This design was run with a modified .lib file in place of the original IHP SG13G2 PDK's. Gate delays, capacitances and power were changed (see the excerpt below), so these are not the results of the original IHP SG13G2. The PDK's .lef, .gds and wire RC files are unchanged.

### src/rtl/br_pkg.sv
// Shared encodings for the EX-stage branch resolver: opcodes, FSM states, link register.
// Optional statistics counters in branch_resolve are enabled by BR_RESOLVE_STATS_EN.
package br_pkg;

  typedef enum logic [3:0] {
    BR_NONE = 4'd0,
    BR_BEQ  = 4'd1,
    BR_BNE  = 4'd2,
    BR_BLT  = 4'd3,
    BR_BGE  = 4'd4,
    BR_BLTU = 4'd5,
    BR_BGEU = 4'd6,
    BR_B    = 4'd7,
    BR_BL   = 4'd8,
    BR_JIRL = 4'd9
  } br_type_e;

  typedef enum logic [1:0] {
    ST_IDLE  = 2'd0,
    ST_REQ   = 2'd1,
    ST_DRAIN = 2'd2
  } br_state_e;

  localparam logic [4:0] LINK_REG = 5'd1;

  // BL always links through r1; JIRL links through its own rd field.
  function automatic logic [4:0] link_dest(input logic [3:0] br_type,
                                           input logic [4:0] rd_idx);
    return (br_type == BR_BL) ? LINK_REG : rd_idx;
  endfunction

  function automatic logic is_branch(input logic [3:0] br_type);
    return (br_type >= BR_BEQ) && (br_type <= BR_JIRL);
  endfunction

  function automatic logic is_link(input logic [3:0] br_type);
    return (br_type == BR_BL) || (br_type == BR_JIRL);
  endfunction

endpackage

### src/rtl/br_cmp.sv
// 32-bit operand comparator: equality, signed less-than, unsigned less-than.
module br_cmp (
  input  logic [31:0] a,
  input  logic [31:0] b,
  output logic        eq,
  output logic        sl,
  output logic        ul
);

  assign eq = (a == b);
  assign sl = ($signed(a) < $signed(b));
  assign ul = (a < b);

endmodule

### src/rtl/branch_resolve.sv
// EX-stage branch resolver: decides taken/target, holds a redirect until fetch accepts it.
// Define BR_RESOLVE_STATS_EN to add the br_cnt / taken_cnt statistics outputs.
//
// state    | meaning
// ---------+-----------------------------------------------------------
// ST_IDLE  | resolving EX instructions; taken branch launches a redirect
// ST_REQ   | redirect_valid high, waiting for if_ready
// ST_DRAIN | one bubble after acceptance; EX still treated as wrong path
module branch_resolve
  import br_pkg::*;
(
  input  logic        clk,
  input  logic        rst,
  input  logic        ex_valid,
  input  logic        ex_stall,
  input  logic [3:0]  br_type,
  input  logic [31:0] rj_data,
  input  logic [31:0] rd_data,
  input  logic [31:0] pc_ex,
  input  logic [31:0] offs,
  input  logic        if_ready,
  output logic        redirect_valid,
  output logic [31:0] redirect_pc,
  output logic        flush,
  output logic        br_busy,
  output logic        link_we,
  output logic [31:0] link_data
`ifdef BR_RESOLVE_STATS_EN
  ,
  output logic [31:0] br_cnt,
  output logic [31:0] taken_cnt
`endif
);

  br_state_e   state_q, state_d;
  logic [31:0] target_q, target_d;
  logic        flush_q, flush_d;

  logic        cmp_eq, cmp_sl, cmp_ul;
  logic        taken;
  logic        resolve;
  logic [31:0] target_base;
  logic [31:0] target_calc;

  br_cmp u_cmp (
    .a  (rj_data),
    .b  (rd_data),
    .eq (cmp_eq),
    .sl (cmp_sl),
    .ul (cmp_ul)
  );

  always_comb begin
    taken = 1'b0;
    case (br_type)
      BR_BEQ:  taken = cmp_eq;
      BR_BNE:  taken = !cmp_eq;
      BR_BLT:  taken = cmp_sl;
      BR_BGE:  taken = !cmp_sl;
      BR_BLTU: taken = cmp_ul;
      BR_BGEU: taken = !cmp_ul;
      BR_B,
      BR_BL,
      BR_JIRL: taken = 1'b1;
      default: taken = 1'b0;
    endcase
  end

  // Word-aligned target; low bits dropped by mask so the full sum stays used.
  assign target_base = (br_type == BR_JIRL) ? rj_data : pc_ex;
  assign target_calc = (target_base + offs) & 32'hFFFF_FFFC;

  // Only IDLE looks at EX; in REQ/DRAIN the EX slot holds wrong-path work.
  assign resolve = (state_q == ST_IDLE) && ex_valid && !ex_stall;

  always_comb begin
    state_d  = state_q;
    target_d = target_q;
    flush_d  = 1'b0;
    case (state_q)
      ST_IDLE: begin
        if (resolve && taken) begin
          state_d  = ST_REQ;
          target_d = target_calc;
          flush_d  = 1'b1;
        end
      end
      ST_REQ: begin
        if (if_ready) state_d = ST_DRAIN;
      end
      ST_DRAIN: begin
        state_d = ST_IDLE;
      end
      default: begin
        state_d = ST_IDLE;
      end
    endcase
  end

  always_ff @(posedge clk) begin
    if (rst) begin
      state_q  <= ST_IDLE;
      target_q <= '0;
      flush_q  <= 1'b0;
    end else begin
      state_q  <= state_d;
      target_q <= target_d;
      flush_q  <= flush_d;
    end
  end

  assign redirect_valid = (state_q == ST_REQ);
  assign redirect_pc    = target_q;
  assign flush          = flush_q;
  assign br_busy        = (state_q != ST_IDLE);
  assign link_we        = !rst && resolve && is_link(br_type);
  assign link_data      = pc_ex + 32'd4;

`ifdef BR_RESOLVE_STATS_EN
  logic [31:0] br_cnt_q, br_cnt_d;
  logic [31:0] taken_cnt_q, taken_cnt_d;

  always_comb begin
    br_cnt_d    = br_cnt_q;
    taken_cnt_d = taken_cnt_q;
    if (resolve && is_branch(br_type)) begin
      br_cnt_d = br_cnt_q + 32'd1;
      if (taken) taken_cnt_d = taken_cnt_q + 32'd1;
    end
  end

  always_ff @(posedge clk) begin
    if (rst) begin
      br_cnt_q    <= '0;
      taken_cnt_q <= '0;
    end else begin
      br_cnt_q    <= br_cnt_d;
      taken_cnt_q <= taken_cnt_d;
    end
  end

  assign br_cnt    = br_cnt_q;
  assign taken_cnt = taken_cnt_q;
`endif

endmodule

### config.mk
export PLATFORM = ihp-sg13g2
export DESIGN_NAME = branch_resolve
export DESIGN_NICKNAME = d
export VERILOG_FILES = /design/src/rtl/br_pkg.sv /design/src/rtl/br_cmp.sv /design/src/rtl/branch_resolve.sv
export SDC_FILE = /design/constraint.sdc
export NUM_CORES = 1
export LEC_CHECK = 0
export BUFFER_PORTS_ARGS = -buffer_cell sg13g2_buf_2
export CAP_MARGIN = 15
export CORE_MARGIN = 25
export CORE_UTILIZATION = 50
export DETAILED_ROUTE_END_ITERATION = 10
export GPL_TIMING_DRIVEN = 0
export LIB_FILES = /design/modified/sg13g2_stdcell_typ_1p20V_25C.lib
export PLACE_DENSITY = 0.78
export SKIP_LAST_GASP = 1
export SLEW_MARGIN = 20
export SYNTH_ARGS = -nofsm -noshare
export SYNTH_HDL_FRONTEND = slang
export SYNTH_HIERARCHICAL = 1
export SYNTH_SLANG_ARGS = --single-unit
### constraint.sdc
create_clock -name clk -period 7.9 [get_ports clk]
set_input_delay 1.58 -clock clk [delete_from_list [all_inputs] [get_ports clk]]
set_output_delay 1.58 -clock clk [all_outputs]
set_load 0.02 [all_outputs]
### ihp-sg13g2_excerpts/config.mk
# Excerpt of ihp-sg13g2/config.mk
# The design's config.mk overrides what is set with ?=.
export DONT_USE_CELLS += \
sg13g2_lgcp_1 \
sg13g2_sighold \
sg13g2_slgcp_1 \
sg13g2_dfrbp_2
export IO_PLACER_V ?= Metal2
export IO_PLACER_H ?= Metal3
export MIN_ROUTING_LAYER    ?= Metal2
export MAX_ROUTING_LAYER    ?= Metal5
### ihp-sg13g2_excerpts/tech.lef
# Excerpt of ihp-sg13g2/lef/sg13g2_tech.lef
LAYER Metal2
  TYPE ROUTING ;
  DIRECTION VERTICAL ;
  PITCH 0.48 ;
  WIDTH 0.20 ;
END Metal2
LAYER Metal3
  TYPE ROUTING ;
  DIRECTION HORIZONTAL ;
  PITCH 0.42 ;
  WIDTH 0.20 ;
END Metal3
LAYER Metal4
  TYPE ROUTING ;
  DIRECTION VERTICAL ;
  PITCH 0.48 ;
  WIDTH 0.20 ;
END Metal4
LAYER Metal5
  TYPE ROUTING ;
  DIRECTION HORIZONTAL ;
  PITCH 0.42 ;
  WIDTH 0.20 ;
END Metal5
# Excerpt of ihp-sg13g2/lef/sg13g2_stdcell.lef
SITE CoreSite
  CLASS CORE ;
  SIZE 0.48 BY 3.78 ;
END CoreSite
### ihp-sg13g2_excerpts/setRC.tcl
# Excerpt of ihp-sg13g2/setRC.tcl
# kohm/um and pF/um, for estimates until the routed wires are extracted.
set_layer_rc -layer Metal2 -resistance 2.53519E-03 -capacitance 1.69121E-04
set_layer_rc -layer Metal3 -resistance 1.54329E-03 -capacitance 1.82832E-04
set_layer_rc -layer Metal4 -resistance 6.31424E-04 -capacitance 1.66454E-04
set_layer_rc -layer Metal5 -resistance 6.84051E-04 -capacitance 8.57431E-05
set_wire_rc -signal -resistance 2.07259E-03 -capacitance 1.73072E-04
set_wire_rc -clock -resistance 2.48603E-03 -capacitance 1.44812E-04
### ihp-sg13g2_excerpts/modified/cells.lib
/* modified .lib (not the original values) */
/* An excerpt, not the whole library; the values are the modified ones that the flow read. It holds,
   for a selection of cell families, the type with the most instances after synthesis of run 1. Some
   cells of the worst setup path after layout of run 1 are included. Delay tables are given for some
   arcs of that path, cut to the rows and columns near its slews and loads. Where several tables fit
   an arc's edges, the slowest sets its delay; tables that set no delay on this path are left out.
   The other tables are samples, cut to their first index points. Everything else is left out. */
/* /design/modified/sg13g2_stdcell_typ_1p20V_25C.lib (modified) */
library (sg13g2_stdcell_typ_1p20V_25C) {
  delay_model : table_lookup;
  capacitive_load_unit (1,pf);
  leakage_power_unit : "1pW";
  time_unit : "1ns";
  voltage_unit : "1V";
  nom_voltage : 1.2;
  power_lut_template (POWER_7x7ds1) {
    variable_1 : input_transition_time;
    variable_2 : total_output_net_capacitance;
  }
  lu_table_template (TIMING_DELAY_7x7ds1) {
    variable_1 : input_net_transition;
    variable_2 : total_output_net_capacitance;
  }
  power_lut_template (passive_POWER_7x1ds1) {
    variable_1 : input_transition_time;
  }
  cell (sg13g2_a21oi_1) {
    area : 9.072;
    cell_leakage_power : 62.9624;
    pin (Y) {
      direction : "output";
      function : "!((A1*A2)+B1)";
      timing () {
        related_pin : "A1";
        timing_sense : negative_unate;
        timing_type : combinational;
        cell_rise (TIMING_DELAY_7x7ds1) {
          index_1 ("0.0186, 0.0966");
          index_2 ("0.001, 0.0234");
          values ( \
            "0.0534776, 0.203721", \
            "0.0828185, 0.240725" \
          );
        }
      }
      internal_power () {
        related_pin : "B1";
        rise_power (POWER_7x7ds1) {
          index_1 ("0.0186, 0.0966");
          index_2 ("0.001, 0.0234");
          values ( \
            "0.00125672, 0.00150747", \
            "0.00122341, 0.00136801" \
          );
        }
      }
    }
    pin (A1) {
      direction : "input";
      capacitance : 0.00201933;
    }
    pin (A2) {
      direction : "input";
      capacitance : 0.00204316;
    }
    pin (B1) {
      direction : "input";
      capacitance : 0.00192845;
    }
  }
  cell (sg13g2_and2_1) {
    area : 9.072;
    cell_leakage_power : 90.8226;
    pin (X) {
      direction : "output";
      function : "(A*B)";
      timing () {
        related_pin : "B";
        timing_sense : positive_unate;
        timing_type : combinational;
        cell_rise (TIMING_DELAY_7x7ds1) {
          index_1 ("0.0186, 0.0966, 0.174");
          index_2 ("0.001, 0.0234, 0.039");
          values ( \
            "0.108423, 0.213752, 0.280444", \
            "0.155726, 0.262263, 0.329042", \
            "0.187976, 0.296346, 0.363211" \
          );
        }
      }
    }
    pin (A) {
      direction : "input";
      capacitance : 0.00216118;
    }
    pin (B) {
      direction : "input";
      capacitance : 0.0021557;
    }
  }
  cell (sg13g2_and3_1) {
    area : 12.7008;
    pin (X) {
      direction : "output";
      function : "(A*B*C)";
      timing () {
        related_pin : "C";
        timing_sense : positive_unate;
        timing_type : combinational;
        cell_rise (TIMING_DELAY_7x7ds1) {
          index_1 ("0.0186, 0.0966, 0.174");
          index_2 ("0.001, 0.0234, 0.039");
          values ( \
            "0.157538, 0.272836, 0.340318", \
            "0.20196, 0.318257, 0.385589", \
            "0.233752, 0.352279, 0.419997" \
          );
        }
      }
    }
    pin (A) {
      direction : "input";
      capacitance : 0.00215536;
    }
    pin (B) {
      direction : "input";
      capacitance : 0.00213725;
    }
    pin (C) {
      direction : "input";
      capacitance : 0.00214411;
    }
  }
  cell (sg13g2_and4_1) {
    area : 14.5152;
    pin (X) {
      direction : "output";
      function : "(A*B*C*D)";
      timing () {
        related_pin : "D";
        timing_sense : positive_unate;
        timing_type : combinational;
        cell_rise (TIMING_DELAY_7x7ds1) {
          index_1 ("0.0186, 0.0966");
          index_2 ("0.001, 0.0234, 0.039");
          values ( \
            "0.213694, 0.340448, 0.410104", \
            "0.256457, 0.383797, 0.453259" \
          );
        }
      }
    }
    pin (A) {
      direction : "input";
      capacitance : 0.0020143;
    }
    pin (B) {
      direction : "input";
      capacitance : 0.00212142;
    }
    pin (C) {
      direction : "input";
      capacitance : 0.00211751;
    }
    pin (D) {
      direction : "input";
      capacitance : 0.00212428;
    }
  }
  cell (sg13g2_buf_1) {
    area : 7.2576;
    cell_leakage_power : 60.6744;
    pin (X) {
      direction : "output";
      function : "A";
    }
    pin (A) {
      direction : "input";
      capacitance : 0.00158437;
    }
  }
  cell (sg13g2_buf_2) {
    area : 9.072;
    pin (X) {
      direction : "output";
      function : "A";
      timing () {
        related_pin : "A";
        timing_sense : positive_unate;
        timing_type : combinational;
        cell_rise (TIMING_DELAY_7x7ds1) {
          index_1 ("0.0186, 0.0966");
          index_2 ("0.001, 0.0468");
          values ( \
            "0.0841024, 0.189303", \
            "0.140263, 0.247085" \
          );
        }
      }
    }
    pin (A) {
      direction : "input";
      capacitance : 0.00183348;
    }
  }
  cell (sg13g2_dfrbpq_1) {
    area : 48.9888;
    cell_leakage_power : 439.044;
    pin (Q) {
      direction : "output";
      function : "IQ";
      timing () {
        related_pin : "CLK";
        timing_sense : non_unate;
        timing_type : rising_edge;
        cell_rise (TIMING_DELAY_7x7ds1) {
          index_1 ("0.0186, 0.0966, 0.174");
          index_2 ("0.001, 0.0234");
          values ( \
            "0.176633, 0.250358", \
            "0.219088, 0.293463", \
            "0.248094, 0.322332" \
          );
        }
      }
    }
    pin (CLK) {
      direction : "input";
      capacitance : 0.00279738;
      internal_power () {
        rise_power (passive_POWER_7x1ds1) {
          index_1 ("0.0186, 0.0966");
          values ( \
            "0.0117096, 0.0113001" \
          );
        }
      }
    }
    pin (D) {
      direction : "input";
      capacitance : 0.00143382;
    }
    pin (RESET_B) {
      direction : "input";
      capacitance : 0.00513753;
    }
    ff (IQ,IQN) {
      clear : "RESET_B'";
      clocked_on : "CLK";
      next_state : "D";
    }
  }
  cell (sg13g2_inv_1) {
    area : 5.4432;
    cell_leakage_power : 35.9118;
    pin (Y) {
      direction : "output";
      function : "!(A)";
      timing () {
        related_pin : "A";
        timing_sense : negative_unate;
        timing_type : combinational;
        cell_rise (TIMING_DELAY_7x7ds1) {
          index_1 ("0.0186, 0.0966, 0.174");
          index_2 ("0.001, 0.0234, 0.039");
          values ( \
            "0.0189195, 0.0781051, 0.117886", \
            "0.0366467, 0.117189, 0.158555", \
            "0.0455026, 0.148148, 0.194338" \
          );
        }
      }
    }
    pin (A) {
      direction : "input";
      capacitance : 0.00275275;
    }
  }
  cell (sg13g2_mux2_1) {
    area : 18.144;
    cell_leakage_power : 177.364;
    pin (X) {
      direction : "output";
      function : "(!S*A0)+(S*A1)";
      timing () {
        related_pin : "A0";
        timing_sense : positive_unate;
        timing_type : combinational;
        cell_rise (TIMING_DELAY_7x7ds1) {
          index_1 ("0.0186, 0.0966");
          index_2 ("0.001, 0.0234, 0.039");
          values ( \
            "0.0948702, 0.179673, 0.232977", \
            "0.137516, 0.222718, 0.276138" \
          );
        }
      }
    }
    pin (A0) {
      direction : "input";
      capacitance : 0.00272494;
    }
    pin (A1) {
      direction : "input";
      capacitance : 0.00282692;
    }
    pin (S) {
      direction : "input";
      capacitance : 0.0049493;
    }
  }
  cell (sg13g2_nand2_1) {
    area : 7.2576;
    cell_leakage_power : 43.0602;
    pin (Y) {
      direction : "output";
      function : "!(A*B)";
    }
    pin (A) {
      direction : "input";
      capacitance : 0.0026262;
    }
    pin (B) {
      direction : "input";
      capacitance : 0.00271009;
    }
  }
  cell (sg13g2_nand2_2) {
    area : 10.8864;
    pin (Y) {
      direction : "output";
      function : "!(A*B)";
      timing () {
        related_pin : "B";
        timing_sense : negative_unate;
        timing_type : combinational;
        cell_fall (TIMING_DELAY_7x7ds1) {
          index_1 ("0.0186, 0.0966, 0.174");
          index_2 ("0.001, 0.0468");
          values ( \
            "0.029515, 0.117203", \
            "0.0504728, 0.149735", \
            "0.0622391, 0.177499" \
          );
        }
      }
    }
    pin (A) {
      direction : "input";
      capacitance : 0.00508837;
    }
    pin (B) {
      direction : "input";
      capacitance : 0.00519895;
    }
  }
  cell (sg13g2_nor2_1) {
    area : 7.2576;
    cell_leakage_power : 59.7049;
    pin (Y) {
      direction : "output";
      function : "!(A+B)";
    }
    pin (A) {
      direction : "input";
      capacitance : 0.00212848;
    }
    pin (B) {
      direction : "input";
      capacitance : 0.00204334;
    }
  }
  cell (sg13g2_nor3_2) {
    area : 16.3296;
    pin (Y) {
      direction : "output";
      function : "!(A+B+C)";
      timing () {
        related_pin : "C";
        timing_sense : negative_unate;
        timing_type : combinational;
        cell_rise (TIMING_DELAY_7x7ds1) {
          index_1 ("0.0186, 0.0966");
          index_2 ("0.001, 0.0468, 0.078");
          values ( \
            "0.0472239, 0.258597, 0.398574", \
            "0.0709179, 0.288496, 0.429205" \
          );
        }
      }
    }
    pin (A) {
      direction : "input";
      capacitance : 0.00403178;
    }
    pin (B) {
      direction : "input";
      capacitance : 0.00402626;
    }
    pin (C) {
      direction : "input";
      capacitance : 0.00390029;
    }
  }
  cell (sg13g2_o21ai_1) {
    area : 9.072;
    cell_leakage_power : 116.509;
    pin (Y) {
      direction : "output";
      function : "!((A1+A2)*B1)";
      timing () {
        related_pin : "A1";
        timing_sense : negative_unate;
        timing_type : combinational;
        cell_rise (TIMING_DELAY_7x7ds1) {
          index_1 ("0.0186, 0.0966, 0.174");
          index_2 ("0.001, 0.0234");
          values ( \
            "0.100931, 0.337677", \
            "0.143976, 0.386608", \
            "0.171965, 0.428485" \
          );
        }
      }
    }
    pin (A1) {
      direction : "input";
      capacitance : 0.00259609;
    }
    pin (A2) {
      direction : "input";
      capacitance : 0.00257226;
    }
    pin (B1) {
      direction : "input";
      capacitance : 0.00247142;
    }
  }
  cell (sg13g2_or2_1) {
    area : 9.072;
    cell_leakage_power : 79.2775;
    pin (X) {
      direction : "output";
      function : "(A+B)";
      timing () {
        related_pin : "A";
        timing_sense : positive_unate;
        timing_type : combinational;
        cell_rise (TIMING_DELAY_7x7ds1) {
          index_1 ("0.0186, 0.0966");
          index_2 ("0.001, 0.0234");
          values ( \
            "0.0806044, 0.174948", \
            "0.133748, 0.22884" \
          );
        }
      }
    }
    pin (A) {
      direction : "input";
      capacitance : 0.00209844;
    }
    pin (B) {
      direction : "input";
      capacitance : 0.00195255;
    }
  }
  cell (sg13g2_tiehi) {
    area : 7.2576;
    cell_leakage_power : 29.033;
    pin (L_HI) {
      direction : "output";
      function : "1";
    }
  }
  cell (sg13g2_xnor2_1) {
    area : 14.5152;
    cell_leakage_power : 124.651;
    pin (Y) {
      direction : "output";
      function : "!(A^B)";
      internal_power () {
        related_pin : "B";
        rise_power (POWER_7x7ds1) {
          index_1 ("0.0186, 0.0966");
          index_2 ("0.001, 0.0234");
          values ( \
            "0.00620463, 0.00617885", \
            "0.00594163, 0.00606459" \
          );
        }
      }
    }
    pin (A) {
      direction : "input";
      capacitance : 0.00460987;
    }
    pin (B) {
      direction : "input";
      capacitance : 0.00417241;
    }
  }
  cell (sg13g2_xor2_1) {
    area : 14.5152;
    pin (X) {
      direction : "output";
      function : "(A^B)";
      timing () {
        related_pin : "B";
        timing_sense : positive_unate;
        timing_type : combinational;
        when : "!A";
        cell_rise (TIMING_DELAY_7x7ds1) {
          index_1 ("0.0186, 0.0966");
          index_2 ("0.001, 0.0234");
          values ( \
            "0.0995622, 0.270452", \
            "0.141214, 0.314992" \
          );
        }
      }
    }
    pin (A) {
      direction : "input";
      capacitance : 0.00471112;
    }
    pin (B) {
      direction : "input";
      capacitance : 0.0042112;
    }
  }
}
(results with the modified .lib)
# Word-level counts from Yosys, hierarchy flattened

Cells that the tools add are included.

Bits in registers: 33
Bits in latches: 0
Memory bits (writable): 0
ROM bits: 0
Bits of input ports: 137
Output and inout bits: 68
Word-level logic and storage cells: 44
Memories kept: 0

Add/subtract/negate cells: 2
Multiply operators: 0
Divide/modulo/power cells: 0
Order comparisons: 2
Eq/ne operators: 13
Shift-type cells: 0
Muxes and demuxes: 6
Bitwise gates (word level): 1
Reductions and logical operators: 17

Operators by type and width:

| cell                    | number |
|---|---|
| $lt A32 B32 Y1          | 2 |
| $add A32 B3 Y32 const B | 1 |
| $add A32 B32 Y32        | 1 |
| $eq A32 B32 Y1          | 1 |
| $mux W32                | 1 |
| $eq A4 B3 Y1 const B    | 4 |
| $eq A4 B2 Y1 const B    | 2 |
| $eq A4 B4 Y1 const B    | 2 |
| $pmux W1 S7             | 1 |
| $logic_and A1 B1 Y1     | 5 |
| $logic_not A1 Y1        | 5 |
| $eq A4 B1 Y1 const B    | 1 |
| $mux W2                 | 2 |
| $pmux W2 S2             | 1 |
| $reduce_and A2 Y1       | 2 |
| $reduce_or A3 Y1        | 1 |
| $eq A2 B1 Y1 const B    | 1 |
| $logic_not A2 Y1        | 1 |
| $ne A2 B1 Y1 const B    | 1 |
| $ne A2 B2 Y1 const B    | 1 |
| $reduce_bool A2 Y1      | 1 |
| $reduce_or A2 Y1        | 1 |
| $logic_or A1 B1 Y1      | 1 |
| $mux W1                 | 1 |
| $not A1 Y1              | 1 |

# Depth between registers and ports, before layout

Gate-level depths: netlist of run 1.

Depth after elaboration: 6
Gate-level depth with buffers: 19
Depth with buffers taken out: 16

# Hierarchy

Netlist of run 1, hierarchy kept.

Modules (own cells, without submodules):

| module         | times used | cells an instance | area an instance (um^2) | seq. area each (um^2) |
|---|---|---|---|---|
| branch_resolve | 1          | 634               | 7674.6                  | 1616.6 |
| br_cmp         | 1          | 199               | 1843.3                  | 0.0 |

# Worst setup path before layout of run 1

Ideal clock, no wire load.

Path type: in2out
From: input port pc_ex[3]
To: output port link_data[31]
Data arrival time: 4.964 ns
Required time: 6.320 ns
Path slack: 1.356 ns
Cell stages on the path: 19
Buffers on the path: 6
Cells stage by stage: buf_8 -> and4_2 -> and3_1 -> buf_8 -> and4_1 -> buf_8 -> and4_1 -> and2_2 -> and3_1 -> buf_8 -> and4_1 -> and2_1 -> buf_8 -> and4_1 -> and2_1 -> buf_8 -> nand2_2 -> nor3_2 -> xor2_1

Cells in the longest elaborated chain, start to end: 1

RTL lines:

| element            | RTL line              | RTL |
|---|---|---|
| start: declaration | branch_resolve.sv:19  | `input logic [31:0] pc_ex,` |
| $add A32 B3 Y32    | branch_resolve.sv:117 | `assign link_data = pc_ex + 32'd4;` |
| end: declaration   | branch_resolve.sv:27  | `output logic [31:0] link_data` |

Every way passes these cells.

# Worst setup path after layout of run 1

Same ends and word-level chain as after synthesis.

# Use of the excerpt's cells after synthesis of run 1

Cells by type:

| cell type        | number | total area (um^2) |
|---|---|---|
| a21oi_1          | 89     | 807.4 |
| o21ai_1          | 77     | 698.5 |
| nor2_1           | 73     | 529.8 |
| nand2_1          | 64     | 464.5 |
| xnor2_1          | 56     | 812.9 |
| buf_1            | 51     | 370.1 |
| inv_1            | 46     | 250.4 |
| dfrbpq_1         | 33     | 1616.6 |
| xor2_1           | 29     | 420.9 |
| and2_1           | 18     | 163.3 |
| mux2_1           | 16     | 290.3 |
| or2_1            | 16     | 145.2 |
| and4_1           | 9      | 130.6 |
| and3_1           | 9      | 114.3 |
| buf_2            | 4      | 36.3 |
| nand2_2          | 2      | 21.8 |
| nor3_2           | 1      | 16.3 |
| tiehi            | 1      | 7.3 |
| other types (19) | 239    | 2621.4 |
| all cells        | 833    | 9517.9 |

# Cell delays on the worst setup path of the routed design of run 1

Loads are pin plus wire capacitance. Wire resistance can move a delay away from a plain table lookup.

Path type: in2out
Arrival at the input port: 1.5800 ns

Arc by arc:

| cell type | pins   | edges        | wire delay to the input (ns) | input transition (ns) | load capacitance (pF) | arc delay (ns) | output arrival (ns) |
|---|---|---|---|---|---|---|---|
| buf_8     | A -> X | rise -> rise | 0.0001                       | 0.0002                | 0.0309                | 0.0879         | 1.6680 |
| and4_2    | D -> X | rise -> rise | 0.0002                       | 0.0407                | 0.0108                | 0.3018         | 1.9700 |
| and3_1    | C -> X | rise -> rise | 0.0001                       | 0.0851                | 0.0069                | 0.2261         | 2.1961 |
| buf_8     | A -> X | rise -> rise | 0.0001                       | 0.0709                | 0.0218                | 0.1341         | 2.3302 |
| and4_1    | D -> X | rise -> rise | 0.0002                       | 0.0394                | 0.0065                | 0.2564         | 2.5868 |
| buf_8     | A -> X | rise -> rise | 0.0000                       | 0.0805                | 0.0186                | 0.1392         | 2.7260 |
| and4_1    | D -> X | rise -> rise | 0.0005                       | 0.0381                | 0.0084                | 0.2664         | 2.9928 |
| and2_2    | B -> X | rise -> rise | 0.0001                       | 0.0887                | 0.0170                | 0.2202         | 3.2131 |
| and3_1    | C -> X | rise -> rise | 0.0002                       | 0.0830                | 0.0076                | 0.2283         | 3.4416 |
| buf_8     | A -> X | rise -> rise | 0.0001                       | 0.0746                | 0.0222                | 0.1370         | 3.5788 |
| and4_1    | D -> X | rise -> rise | 0.0002                       | 0.0400                | 0.0077                | 0.2632         | 3.8422 |
| and2_1    | B -> X | rise -> rise | 0.0000                       | 0.0877                | 0.0074                | 0.1808         | 4.0231 |
| buf_8     | A -> X | rise -> rise | 0.0001                       | 0.0661                | 0.0173                | 0.1280         | 4.1511 |
| and4_1    | D -> X | rise -> rise | 0.0001                       | 0.0362                | 0.0085                | 0.2658         | 4.4170 |
| and2_1    | B -> X | rise -> rise | 0.0001                       | 0.0905                | 0.0066                | 0.1784         | 4.5955 |
| buf_8     | A -> X | rise -> rise | 0.0000                       | 0.0615                | 0.0191                | 0.1256         | 4.7212 |
| nand2_2   | B -> Y | rise -> fall | 0.0001                       | 0.0370                | 0.0193                | 0.0704         | 4.7916 |
| nor3_2    | C -> Y | fall -> rise | 0.0003                       | 0.0667                | 0.0064                | 0.0872         | 4.8791 |
| xor2_1    | B -> X | rise -> rise | 0.0001                       | 0.0866                | 0.0042                | 0.1609         | 5.0401 |
| buf_2     | A -> X | rise -> rise | 0.0000                       | 0.0844                | 0.0234                | 0.1834         | 5.2235 |

Data arrival time: 5.2238 ns
Required time: 6.3200 ns
Path slack: 1.0962 ns

(results with the modified .lib)
==> results.sh, run 1 <==
export IMPL_ys_flop_type="dfrbpq_1"
export IMPL_hp_class="register to register"
export IMPL_postCtsHoldBufs=0
export IMPL_synth_most_common_cell="a21oi_1"
export IMPL_tns_ns=0
export IMPL_topRoutingLayerUsed="Metal4"
export IMPL_avgRoutedWirePerCell_um=25.17
export IMPL_viasPerCell=5.753
export IMPL_nNetsFinal=1209
export IMPL_cts_tree="built"
export IMPL_dr_wl_metal4_um=947
export IMPL_dp_hpwl_um=24100
export IMPL_netlist_instances=833
export IMPL_leakage_nw=263.0
export IMPL_die_y_um=188.0
export IMPL_final_antenna_net_count=0
export IMPL_crit_fanout=7
export IMPL_grt_pass1_vias=6155
export IMPL_endpoint_kind="primary output"
export IMPL_wirelength_um=27100
export IMPL_synth_comb_area_leader="simple AND/OR/NAND/NOR gates"
export IMPL_cts_resized=0
export IMPL_startpoint_type="input pin"
export IMPL_hold_path_startpoint="redirect_pc[18]$_SDFFE_PP0P_"
export IMPL_die_x_um=188.0
export IMPL_synth_avg_cell_area_um2=11.43
export IMPL_fin_total_pwr_uw=511.6
export IMPL_vias=6196
export IMPL_startpoint="pc_ex[3]"
export IMPL_max_cap_viol_count=0
export IMPL_synth_area_mux_share_pct=3.050
export IMPL_clockBufferDepth=2
export IMPL_vdd_drop_max_mv=1.374
export IMPL_antenna_found_initial=0
export IMPL_grt_pass1_wl_um=41200
export IMPL_synth_compound_area_share_pct=21.84
export IMPL_pre_cts_slack_ns=1.100
export IMPL_clock_skew_ns=0.006278
export IMPL_synth_area_leaders="dfrbpq_1 17%, xnor2_1 8.5%, a21oi_1 8.5%"
export IMPL_cp_common_cell="buf_8"
export IMPL_netlist_area_leader_share_pct=16.99
export IMPL_clk_pin_slew_ns=0.06
export IMPL_dieArea_um2=35330
export IMPL_drv_slew=0
export IMPL_critPathTopFamily="simple AND/OR/NAND/NOR gates"
export IMPL_grt_use_total_pct=10.02
export IMPL_reg2reg_from="state_q[0]$_SDFFE_PP0P_"
export IMPL_synth_xor_xnor_area_share_pct=12.96
export IMPL_clk_latency_ns=0.34
export IMPL_cts_sinks=33
export IMPL_hold_viol_final=0
export IMPL_diodes=0
export IMPL_cts_root_buf="buf_4"
export IMPL_area_growth_pct=22.47
export IMPL_port_buffers=174
export IMPL_netlist_area_um2=9518
export IMPL_well_tap_count=0
export IMPL_drt_iter0_drc=435
export IMPL_rows=36
export IMPL_synthSimpleGateAreaFrac_pct=35.88
export IMPL_layout_drive_gt1_share_pct=19.03
export IMPL_critPathSlowestCell="and4_2"
export IMPL_synthTopCellsByCount="89 x a21oi_1, 77 x o21ai_1, 73 x nor2_1"
export IMPL_io_pins=205
export IMPL_start_util_pct=50.95
export IMPL_cts_inserted_buffers=9
export IMPL_tightest_slew_ns=0.4191
export IMPL_synth_seq_cells=33
export IMPL_dpl_cell_area_um2=11490
export IMPL_slew_headroom_pct=83.29
export IMPL_max_freq_ghz=0.1470
export IMPL_ys_warn_count=4
export IMPL_period_needed_ns=6.804
export IMPL_rsz0062_at_grt="false"
export IMPL_yosysTopAreaCell="dfrbpq_1"
export IMPL_gr_total_overflow=0
export IMPL_status="complete, no violations"
export IMPL_crit_type="input pin to primary output"
export IMPL_p_per_area_nw_per_um2=43.89
export IMPL_path_cells="buf_8 -> and4_2 -> and3_1 -> buf_8 -> and4_1 -> buf_8 -> and4_1 -> and2_2 -> and3_1 -> buf_8 -> and4_1 -> and2_1 -> buf_8 -> and4_1 -> and2_1 -> buf_8 -> nand2_2 -> nor3_2 -> xor2_1 -> buf_2"
export IMPL_dr_wl_metal3_um=12490
export IMPL_drv_fanout=0
export IMPL_worst_slack_ns=1.096
export IMPL_fin_cells=1077
export IMPL_post_route_period_util_pct=86.12
export IMPL_post_route_util_pct=62.40
export IMPL_grt_max_degree=9
export IMPL_dp_cells=1061
export IMPL_yosysUniqueCellTypes=37
export IMPL_max_stage_delay_ns=0.30
export IMPL_required_ns=6.32
export IMPL_setup_viol=0
export IMPL_stdcell_area_um2=11660
export IMPL_path_buf_inv=7
export IMPL_arrival_ns=5.22
export IMPL_drc=0
export IMPL_wirelength_metal2_um=13670
export IMPL_cts_setup_buffers=0
export IMPL_htree_levels=3
export IMPL_fin_hold_ws_ns=0.3283
export IMPL_seq_area_frac_synth_pct=16.99
export IMPL_gp_congestion=0.5949
export IMPL_first_pass_iters=5
export IMPL_coreArea_um2=18680
-- kinds of logic after synthesis --
group / after synthesis
mux: 16
flops: 33
other cells: 2
xor+xnor: 85
simple gates: 377
compound gates: 210
buf+inv: 110
-- state kept, by name (all words and copies together) (netlist names) --
register and count:
state_q 2, flush 1, redirect_pc 30
-- metal layers --
layer,vias up,track usage [%]
Metal3,133,16.41
Metal2,2731,24.39
Metal5,-,0
Metal1,3332,-
Metal4,0,0.1487
-- report_power, final --
group / internal (mW) / total [mW] / switching, mW
sequential: 0.249 / 0.250 / 0.00184
clock: 0.0406 / 0.0797 / 0.0390
combinational: 0.0749 / 0.181 / 0.106
-- placed cells by master, fill, tap and decap left out, types with 2 or more instances in the layout --
| cell type | synthesis | layout |
|---|---|---|
| nand2_1 | 64 | 64 |
| a21oi_1 | 89 | 89 |
| nor3_1 | 19 | 19 |
| or4_1 | 4 | 4 |
| or3_1 | 5 | 5 |
| xnor2_1 | 56 | 56 |
| nor2_1 | 73 | 73 |
| a21o_1 | 14 | 14 |
| and3_1 | 9 | 9 |
| a221oi_1 | 19 | 19 |
| nand4_1 | 12 | 12 |
| nand2b_2 | 2 | 2 |
| tielo | 1 | 2 |
| a22oi_1 | 11 | 11 |
| nor4_1 | 15 | 15 |
| xor2_1 | 29 | 29 |
| buf_1 | 51 | 72 |
| nor2b_1 | 30 | 30 |
| nand2b_1 | 38 | 38 |
| and4_1 | 9 | 9 |
| or2_1 | 16 | 16 |
| nand3_1 | 46 | 46 |
| nand3b_1 | 10 | 10 |
| inv_1 | 46 | 53 |
| nand2_2 | 2 | 2 |
| and2_1 | 18 | 18 |
| buf_8 | 9 | 9 |
| buf_4 | 0 | 9 |
| tiehi | 1 | 33 |
| mux2_1 | 16 | 16 |
| o21ai_1 | 77 | 77 |
| buf_2 | 4 | 178 |
| dfrbpq_1 | 33 | 33 |
-- worst register-to-register path, stage delays in order, from the launching register on --
cell      delay (ns)
dfrbpq_1        0.21
or2_1           0.11
nand2b_1        0.10
or2_1           0.12
buf_1           0.13
buf_1           0.18
buf_1           0.29
buf_1           0.23
buf_1           0.24
a21oi_1         0.11
nor2_1          0.07
-- worst paths after layout --
path	end	cells past startpoint	slack [ns]
max	link_data[31]	20	1.10
min	redirect_pc[18]$_SDFFE_PP0P_	2	0.33
max reg2reg	redirect_pc[8]$_SDFFE_PP0P_	10	5.96
min reg2reg	redirect_pc[18]$_SDFFE_PP0P_	2	0.33
-- area by class of cell --
cell class | instances | area (µm²)
Inverter | 46 | 250.4
Timing Repair Buffer | 195 | 1731
Tie cell | 35 | 254.0
Buffer | 64 | 618.7
Multi-Input combinational cell | 688 | 7018
Fill cell | 1119 | 7024
Sequential cell | 33 | 1617
Clock buffer | 9 | 130.6
Clock inverter | 7 | 38.10
(Power assumes the default switching activity.)
==> run 2: changes to the inputs <==
Settings changed: ABC_AREA set to 1, PLACE_DENSITY 0.78 to 0.79.
(results with the modified .lib)
==> results.sh, run 2 <==
export IMPL_status="complete, no violations"
export IMPL_p_comb_share_pct=32.9
export IMPL_hp_class="register to register"
export IMPL_seqPwrFrac_pct=51.0
export IMPL_synthTopCellsByCount="145 x nand2_1, 143 x inv_1, 104 x nor2_1"
export IMPL_layout_common_cells="201 x buf_2, 150 x inv_1, 145 x nand2_1"
export IMPL_leakage_nw=220.8
export IMPL_htree_levels=3
export IMPL_yosysTopAreaCell="dfrbpq_1"
export IMPL_yosysUniqueCellTypes=37
export IMPL_drt_iter0_drc=178
export IMPL_worstRegToRegCells=12
export IMPL_intPower_uw=358.8
export IMPL_largest_register_ffs=30
export IMPL_port_buffers=200
export IMPL_antenna_found_initial=0
export IMPL_final_antenna_net_count=0
export IMPL_period_needed_ns=5.351
export IMPL_drv_fanout=0
export IMPL_vias=5226
export IMPL_tightest_slew_ns=0.4978
export IMPL_setup_viol=0
export IMPL_vdd_drop_max_mv=1.555
export IMPL_seq_area_frac_synth_pct=18.87
export IMPL_diodes=0
export IMPL_drv_slew=0
export IMPL_dieArea_um2=32720
export IMPL_grt_max_degree=9
export IMPL_grt_use_total_pct=8.773
export IMPL_cts_root_buf="buf_4"
export IMPL_cts_sinks=33
export IMPL_clk_pin_slew_ns=0.06
export IMPL_rrSetupSlack_ns=6.31
export IMPL_start_util_pct=51.25
export IMPL_r2r_end="redirect_pc[27]$_SDFFE_PP0P_"
export IMPL_crit_type="input pin to primary output"
export IMPL_cp_common_cell="nand2_2"
export IMPL_avgRoutedWirePerCell_um=20.04
export IMPL_max_freq_ghz=0.1869
export IMPL_rows=34
export IMPL_grt_pass1_wl_um=33400
export IMPL_clk_latency_ns=0.34
export IMPL_max_stage_delay_ns=0.16
export IMPL_dp_cells=1063
export IMPL_fin_cells=1079
export IMPL_wirelength_um=21630
export IMPL_synth_area_leaders="dfrbpq_1 19%, nand2_1 12%, inv_1 9.1%"
export IMPL_netlist_instances=816
export IMPL_slew_headroom_pct=80.15
export IMPL_well_tap_count=0
export IMPL_cts_inserted_buffers=9
export IMPL_max_cap_viol_count=0
export IMPL_die_x_um=180.9
export IMPL_crit_fanout=3
export IMPL_rsz0062_at_grt="false"
export IMPL_p_sw_uw=138.3
export IMPL_post_route_period_util_pct=67.73
export IMPL_viasPerCell=4.843
export IMPL_startpoint_type="input pin"
export IMPL_drc=0
export IMPL_final_common_cell="buf_2"
export IMPL_synth_most_common_cell="nand2_1"
export IMPL_arrival_ns=3.77
export IMPL_hold_viol_final=0
export IMPL_first_pass_iters=4
export IMPL_cts_setup_buffers=0
export IMPL_synth_seq_cells=33
export IMPL_postCtsHoldBufs=0
export IMPL_area_growth_pct=27.13
export IMPL_required_ns=6.32
export IMPL_gp_congestion=0.5619
export IMPL_netlist_area_um2=8568
export IMPL_tns_ns=0
export IMPL_synth_avg_cell_area_um2=10.50
export IMPL_dp_hpwl_um=19610
export IMPL_clockPowerShare_pct=16.1
export IMPL_nNetsFinal=1211
export IMPL_clock_skew_ns=0.006817
export IMPL_layout_drive_gt1_share_pct=29.19
export IMPL_clockBufferDepth=2
export IMPL_crit_path_end="link_data[31]"
export IMPL_swShare_pct=27.81
export IMPL_reg2reg_from="state_q[0]$_SDFFE_PP0P_"
export IMPL_endpoint_kind="primary output"
export IMPL_cts_resized=0
export IMPL_netlist_area_leader_share_pct=18.87
export IMPL_ys_flop_type="dfrbpq_1"
export IMPL_ys_warn_count=4
export IMPL_p_per_area_nw_per_um2=45.67
export IMPL_coreArea_um2=16720
export IMPL_io_pins=205
export IMPL_grt_pass1_vias=5492
export IMPL_die_y_um=180.9
export IMPL_cts_tree="built"
export IMPL_startpoint="pc_ex[3]"
export IMPL_gr_total_overflow=0
export IMPL_critPathSlowestCell="buf_2"
run 2: worst min path at each step:
stage                                  from                       to  cells after the start
global route        state_q[1]$_SDFFE_PP0P_  state_q[1]$_SDFFE_PP0P_                      1
detailed placement  state_q[1]$_SDFFE_PP0P_  state_q[1]$_SDFFE_PP0P_                      1
finish              state_q[1]$_SDFFE_PP0P_  state_q[1]$_SDFFE_PP0P_                      1
floorplan           state_q[1]$_SDFFE_PP0P_  state_q[1]$_SDFFE_PP0P_                      1
CTS                 state_q[1]$_SDFFE_PP0P_  state_q[1]$_SDFFE_PP0P_                      1
global placement    state_q[1]$_SDFFE_PP0P_  state_q[1]$_SDFFE_PP0P_                      1
run 2: cell families after synthesis:
group	share of synthesized area (%)
AO/OA/AOI/OAI	15.05
XOR/XNOR	8.811
buffers and inverters	13.22
flip-flops	18.87
other	0.1694
AND/OR/NAND/NOR	43.88
run 2: power by group through the flow:
stage / logic, mW / registers, mW / clock network [mW]
6_report: 0.164 / 0.253 / 0.0802
5_1_grt: 0.187 / 0.254 / 0.0888
4_1_cts: 0.165 / 0.253 / 0.0810
3_5_place_dp: 0.164 / 0.258 / 0
3_3_place_gp: 0.160 / 0.257 / 0
2_1_floorplan: 0.0960 / 0.263 / 0
run 2: per-stage QoR:
stage | util (%) | worst slack, ns | hold WS, ns | power [mW] | cell area (µm²)
floorplan | - | 3.002 | 0.2681 | 0.3588 | 8807
global placement | 63.53 | 2.574 | 0.2846 | 0.4175 | 10620
detailed placement | 64.14 | 2.529 | 0.2908 | 0.4221 | 10720
CTS | 65.15 | 2.518 | 0.3129 | 0.4994 | 10890
global route | 65.15 | 2.328 | 0.3219 | 0.5297 | 10890
finish | 65.15 | 2.549 | 0.3077 | 0.4974 | 10890
run 2: worst max-delay path: cells and delay by family:
kind / cells / cell delay, ns
xor gates and xnor gates: 1 / 0.13
buffers and inverters: 3 / 0.31
and+or+nand+nor: 22 / 1.73
run 2: layout make-up:
type | instances | area (µm²)
Fill cell | 1004 | 5826
Multi-Input combinational cell | 613 | 5804
Timing Repair Buffer | 214 | 1916
Sequential cell | 33 | 1617
Inverter | 147 | 821.9
Buffer | 21 | 310.3
Tie cell | 35 | 254.0
Clock buffer | 9 | 130.6
Clock inverter | 7 | 38.10
run 2: layer usage:
metal | wire, µm | vias up | track usage, %
Metal2 | 11170 | 2142 | 20.28
Metal5 | 0 | - | 0
Metal1 | - | 3045 | -
Metal3 | 10320 | 39 | 15.30
Metal4 | 141 | 0 | 0
==> run 3: changes to the inputs <==
Settings changed: ABC_AREA 1 to 0, CORE_UTILIZATION 50 to 49.
Clock period 7.9 ns to 4.6 ns, I/O delays scaled along.
(results with the modified .lib)
==> results.sh, run 3 (synthesis results as in run 1) <==
export IMPL_status="complete, but fails checks"
export IMPL_violations="setup timing"
export IMPL_max_stage_delay_ns=0.29
export IMPL_antenna_found_initial=0
export IMPL_crit_fanout=6
export IMPL_rrSetupSlack_ns=2.70
export IMPL_avgRoutedWirePerCell_um=25.42
export IMPL_clock_skew_ns=0.003276
export IMPL_vdd_drop_max_mv=2.655
export IMPL_p_per_area_nw_per_um2=80.86
export IMPL_crit_type="input pin to primary output"
export IMPL_grt_use_total_pct=10.19
export IMPL_dieArea_um2=35860
export IMPL_drv_slew=0
export IMPL_io_pins=205
export IMPL_drc=0
export IMPL_layout_drive_gt1_share_pct=18.73
export IMPL_dp_hpwl_um=24110
export IMPL_leakage_nw=261.9
export IMPL_clk_pin_slew_ns=0.04
export IMPL_endpoint_kind="primary output"
export IMPL_rsz0062_at_grt="true"
export IMPL_critPathSlowestCell="and4_1"
export IMPL_first_pass_iters=5
export IMPL_grt_pass1_vias=6328
export IMPL_diodes=0
export IMPL_tns_ns=-1.104
export IMPL_dpl_cell_area_um2=11530
export IMPL_gr_total_overflow=0
export IMPL_reg2reg_from="state_q[0]$_SDFFE_PP0P_"
export IMPL_hold_path_depth=2
export IMPL_grt_max_degree=9
export IMPL_max_cap_viol_count=0
export IMPL_path_cells="buf_16 -> and4_2 -> and3_1 -> and4_1 -> and4_1 -> and2_2 -> and3_1 -> and4_1 -> and2_2 -> and4_1 -> and2_2 -> nand2_2 -> nor3_2 -> xor2_1 -> buf_2"
export IMPL_setup_viol=8
export IMPL_gp_congestion=0.6102
export IMPL_stdcell_area_um2=11980
export IMPL_startpoint_type="input pin"
export IMPL_coreArea_um2=18880
export IMPL_vias=6470
export IMPL_max_freq_ghz=0.2067
export IMPL_final_antenna_net_count=0
export IMPL_area_growth_pct=25.85
export IMPL_hold_path_startpoint="redirect_pc[20]$_SDFFE_PP0P_"
export IMPL_hold_viol_final=0
export IMPL_drv_fanout=0
export IMPL_well_tap_count=0
export IMPL_post_route_period_util_pct=105.2
export IMPL_cp_common_cell="and4_1"
export IMPL_viasPerCell=5.882
export IMPL_clockBufferDepth=2
export IMPL_slew_headroom_pct=87.76
export IMPL_cts_root_buf="buf_8"
export IMPL_start_util_pct=50.42
export IMPL_layout_common_cells="176 x buf_2, 97 x buf_1, 89 x a21oi_1"
export IMPL_r2r_end="redirect_pc[3]$_SDFFE_PP0P_"
export IMPL_clk_latency_ns=0.25
export IMPL_drt_iter0_drc=355
export IMPL_grt_pass1_wl_um=42290
export IMPL_largest_register_ffs=30
export IMPL_worst_slack_ns=-0.2389
export IMPL_required_ns=3.68
export IMPL_die_y_um=189.4
export IMPL_final_common_cell="buf_2"
export IMPL_wirelength_um=27960
export IMPL_die_x_um=189.4
export IMPL_nNetsFinal=1232
export IMPL_rows=36
export IMPL_cts_tree="built"
export IMPL_min_to="redirect_pc[20]$_SDFFE_PP0P_"
export IMPL_port_buffers=174
export IMPL_arrival_ns=3.92
export IMPL_cts_sinks=33
export IMPL_hp_class="register to register"
export IMPL_cts_inserted_buffers=9
export IMPL_tightest_slew_ns=0.3069
export IMPL_htree_levels=3
export IMPL_period_needed_ns=4.839
export IMPL_worstRegToRegCells=10
==> run 3: cell types whose count changed in the layout (fill, tap and decap cells not counted), sizes merged, moves of 13 or more <==
cell | previous run | this run
mux2 | 0 | 16
or2 | 0 | 16
nand2 | 187 | 66
o21ai | 23 | 77
xor2 | 15 | 29
xnor2 | 37 | 56
a21oi | 76 | 89
and2 | 3 | 19
buf | 243 | 291
nor2 | 124 | 74
a221oi | 3 | 19
inv | 154 | 53
==> run 3: final cells by class <==
cell class | instances | area (µm²)
plain buffers | 59 | 587.9
clock buffers | 9 | 212.3
clock inverters | 7 | 38.10
fillers | 1124 | 6898
inverters | 46 | 250.4
multi-input cells | 688 | 7025
flip-flops and latches | 33 | 1617
tie cells | 35 | 254.0
repair buffers | 223 | 1994
==> run 3: worst max path at each step <==
stage,to,cells past startpoint,start
3_3_place_gp,link_data[31],20,pc_ex[3]
5_1_grt,link_data[31],15,pc_ex[3]
4_1_cts,link_data[31],17,pc_ex[4]
3_5_place_dp,link_data[31],20,pc_ex[3]
2_1_floorplan,link_data[31],19,pc_ex[3]
6_report,link_data[31],15,pc_ex[3]
==> run 3: routing by layer <==
layer   track usage (%)  wire length [µm]
Metal2            24.78             13850
Metal3            16.63             12850
Metal4           0.2590              1250
Metal5                0                 2
==> run 3: metrics by stage <==
stage | utilization, % | hold WS, ns | std cells | power, mW | setup slack [ns]
6_report | 63.46 | 0.3191 | 1100 | 0.9686 | -0.2389
5_1_grt | 63.46 | 0.3414 | 1100 | 1.026 | -0.3795
4_1_cts | 63.11 | 0.3227 | 1095 | 0.9665 | -0.3034
3_5_place_dp | 61.09 | 0.3107 | 1061 | 0.7483 | -0.7609
3_3_place_gp | 60.28 | 0.3060 | 1040 | 0.7392 | -0.7301
2_1_floorplan | - | 0.3636 | 866 | 0.6299 | -0.5099
==> run 3: power by group <==
part	switching (mW)	internal, mW
clock network	0.0787	0.137
logic	0.186	0.135
registers	0.00322	0.429
==> run 3: repair_timing <==
item / CTS / global route
pin swaps: 10 / 9
hold buffers: 0 / 0
gates resized for setup: 5 / 7
endpoints found under the setup margin: 12 / 14
setup buffers: 21 / 8
==> run 3: critical path, delay by kind of cell <==
kind	cells	cell delay [ns]
AND/OR/NAND/NOR	12	2.51
buffers and inverters	2	0.28
XOR/XNOR	1	0.19
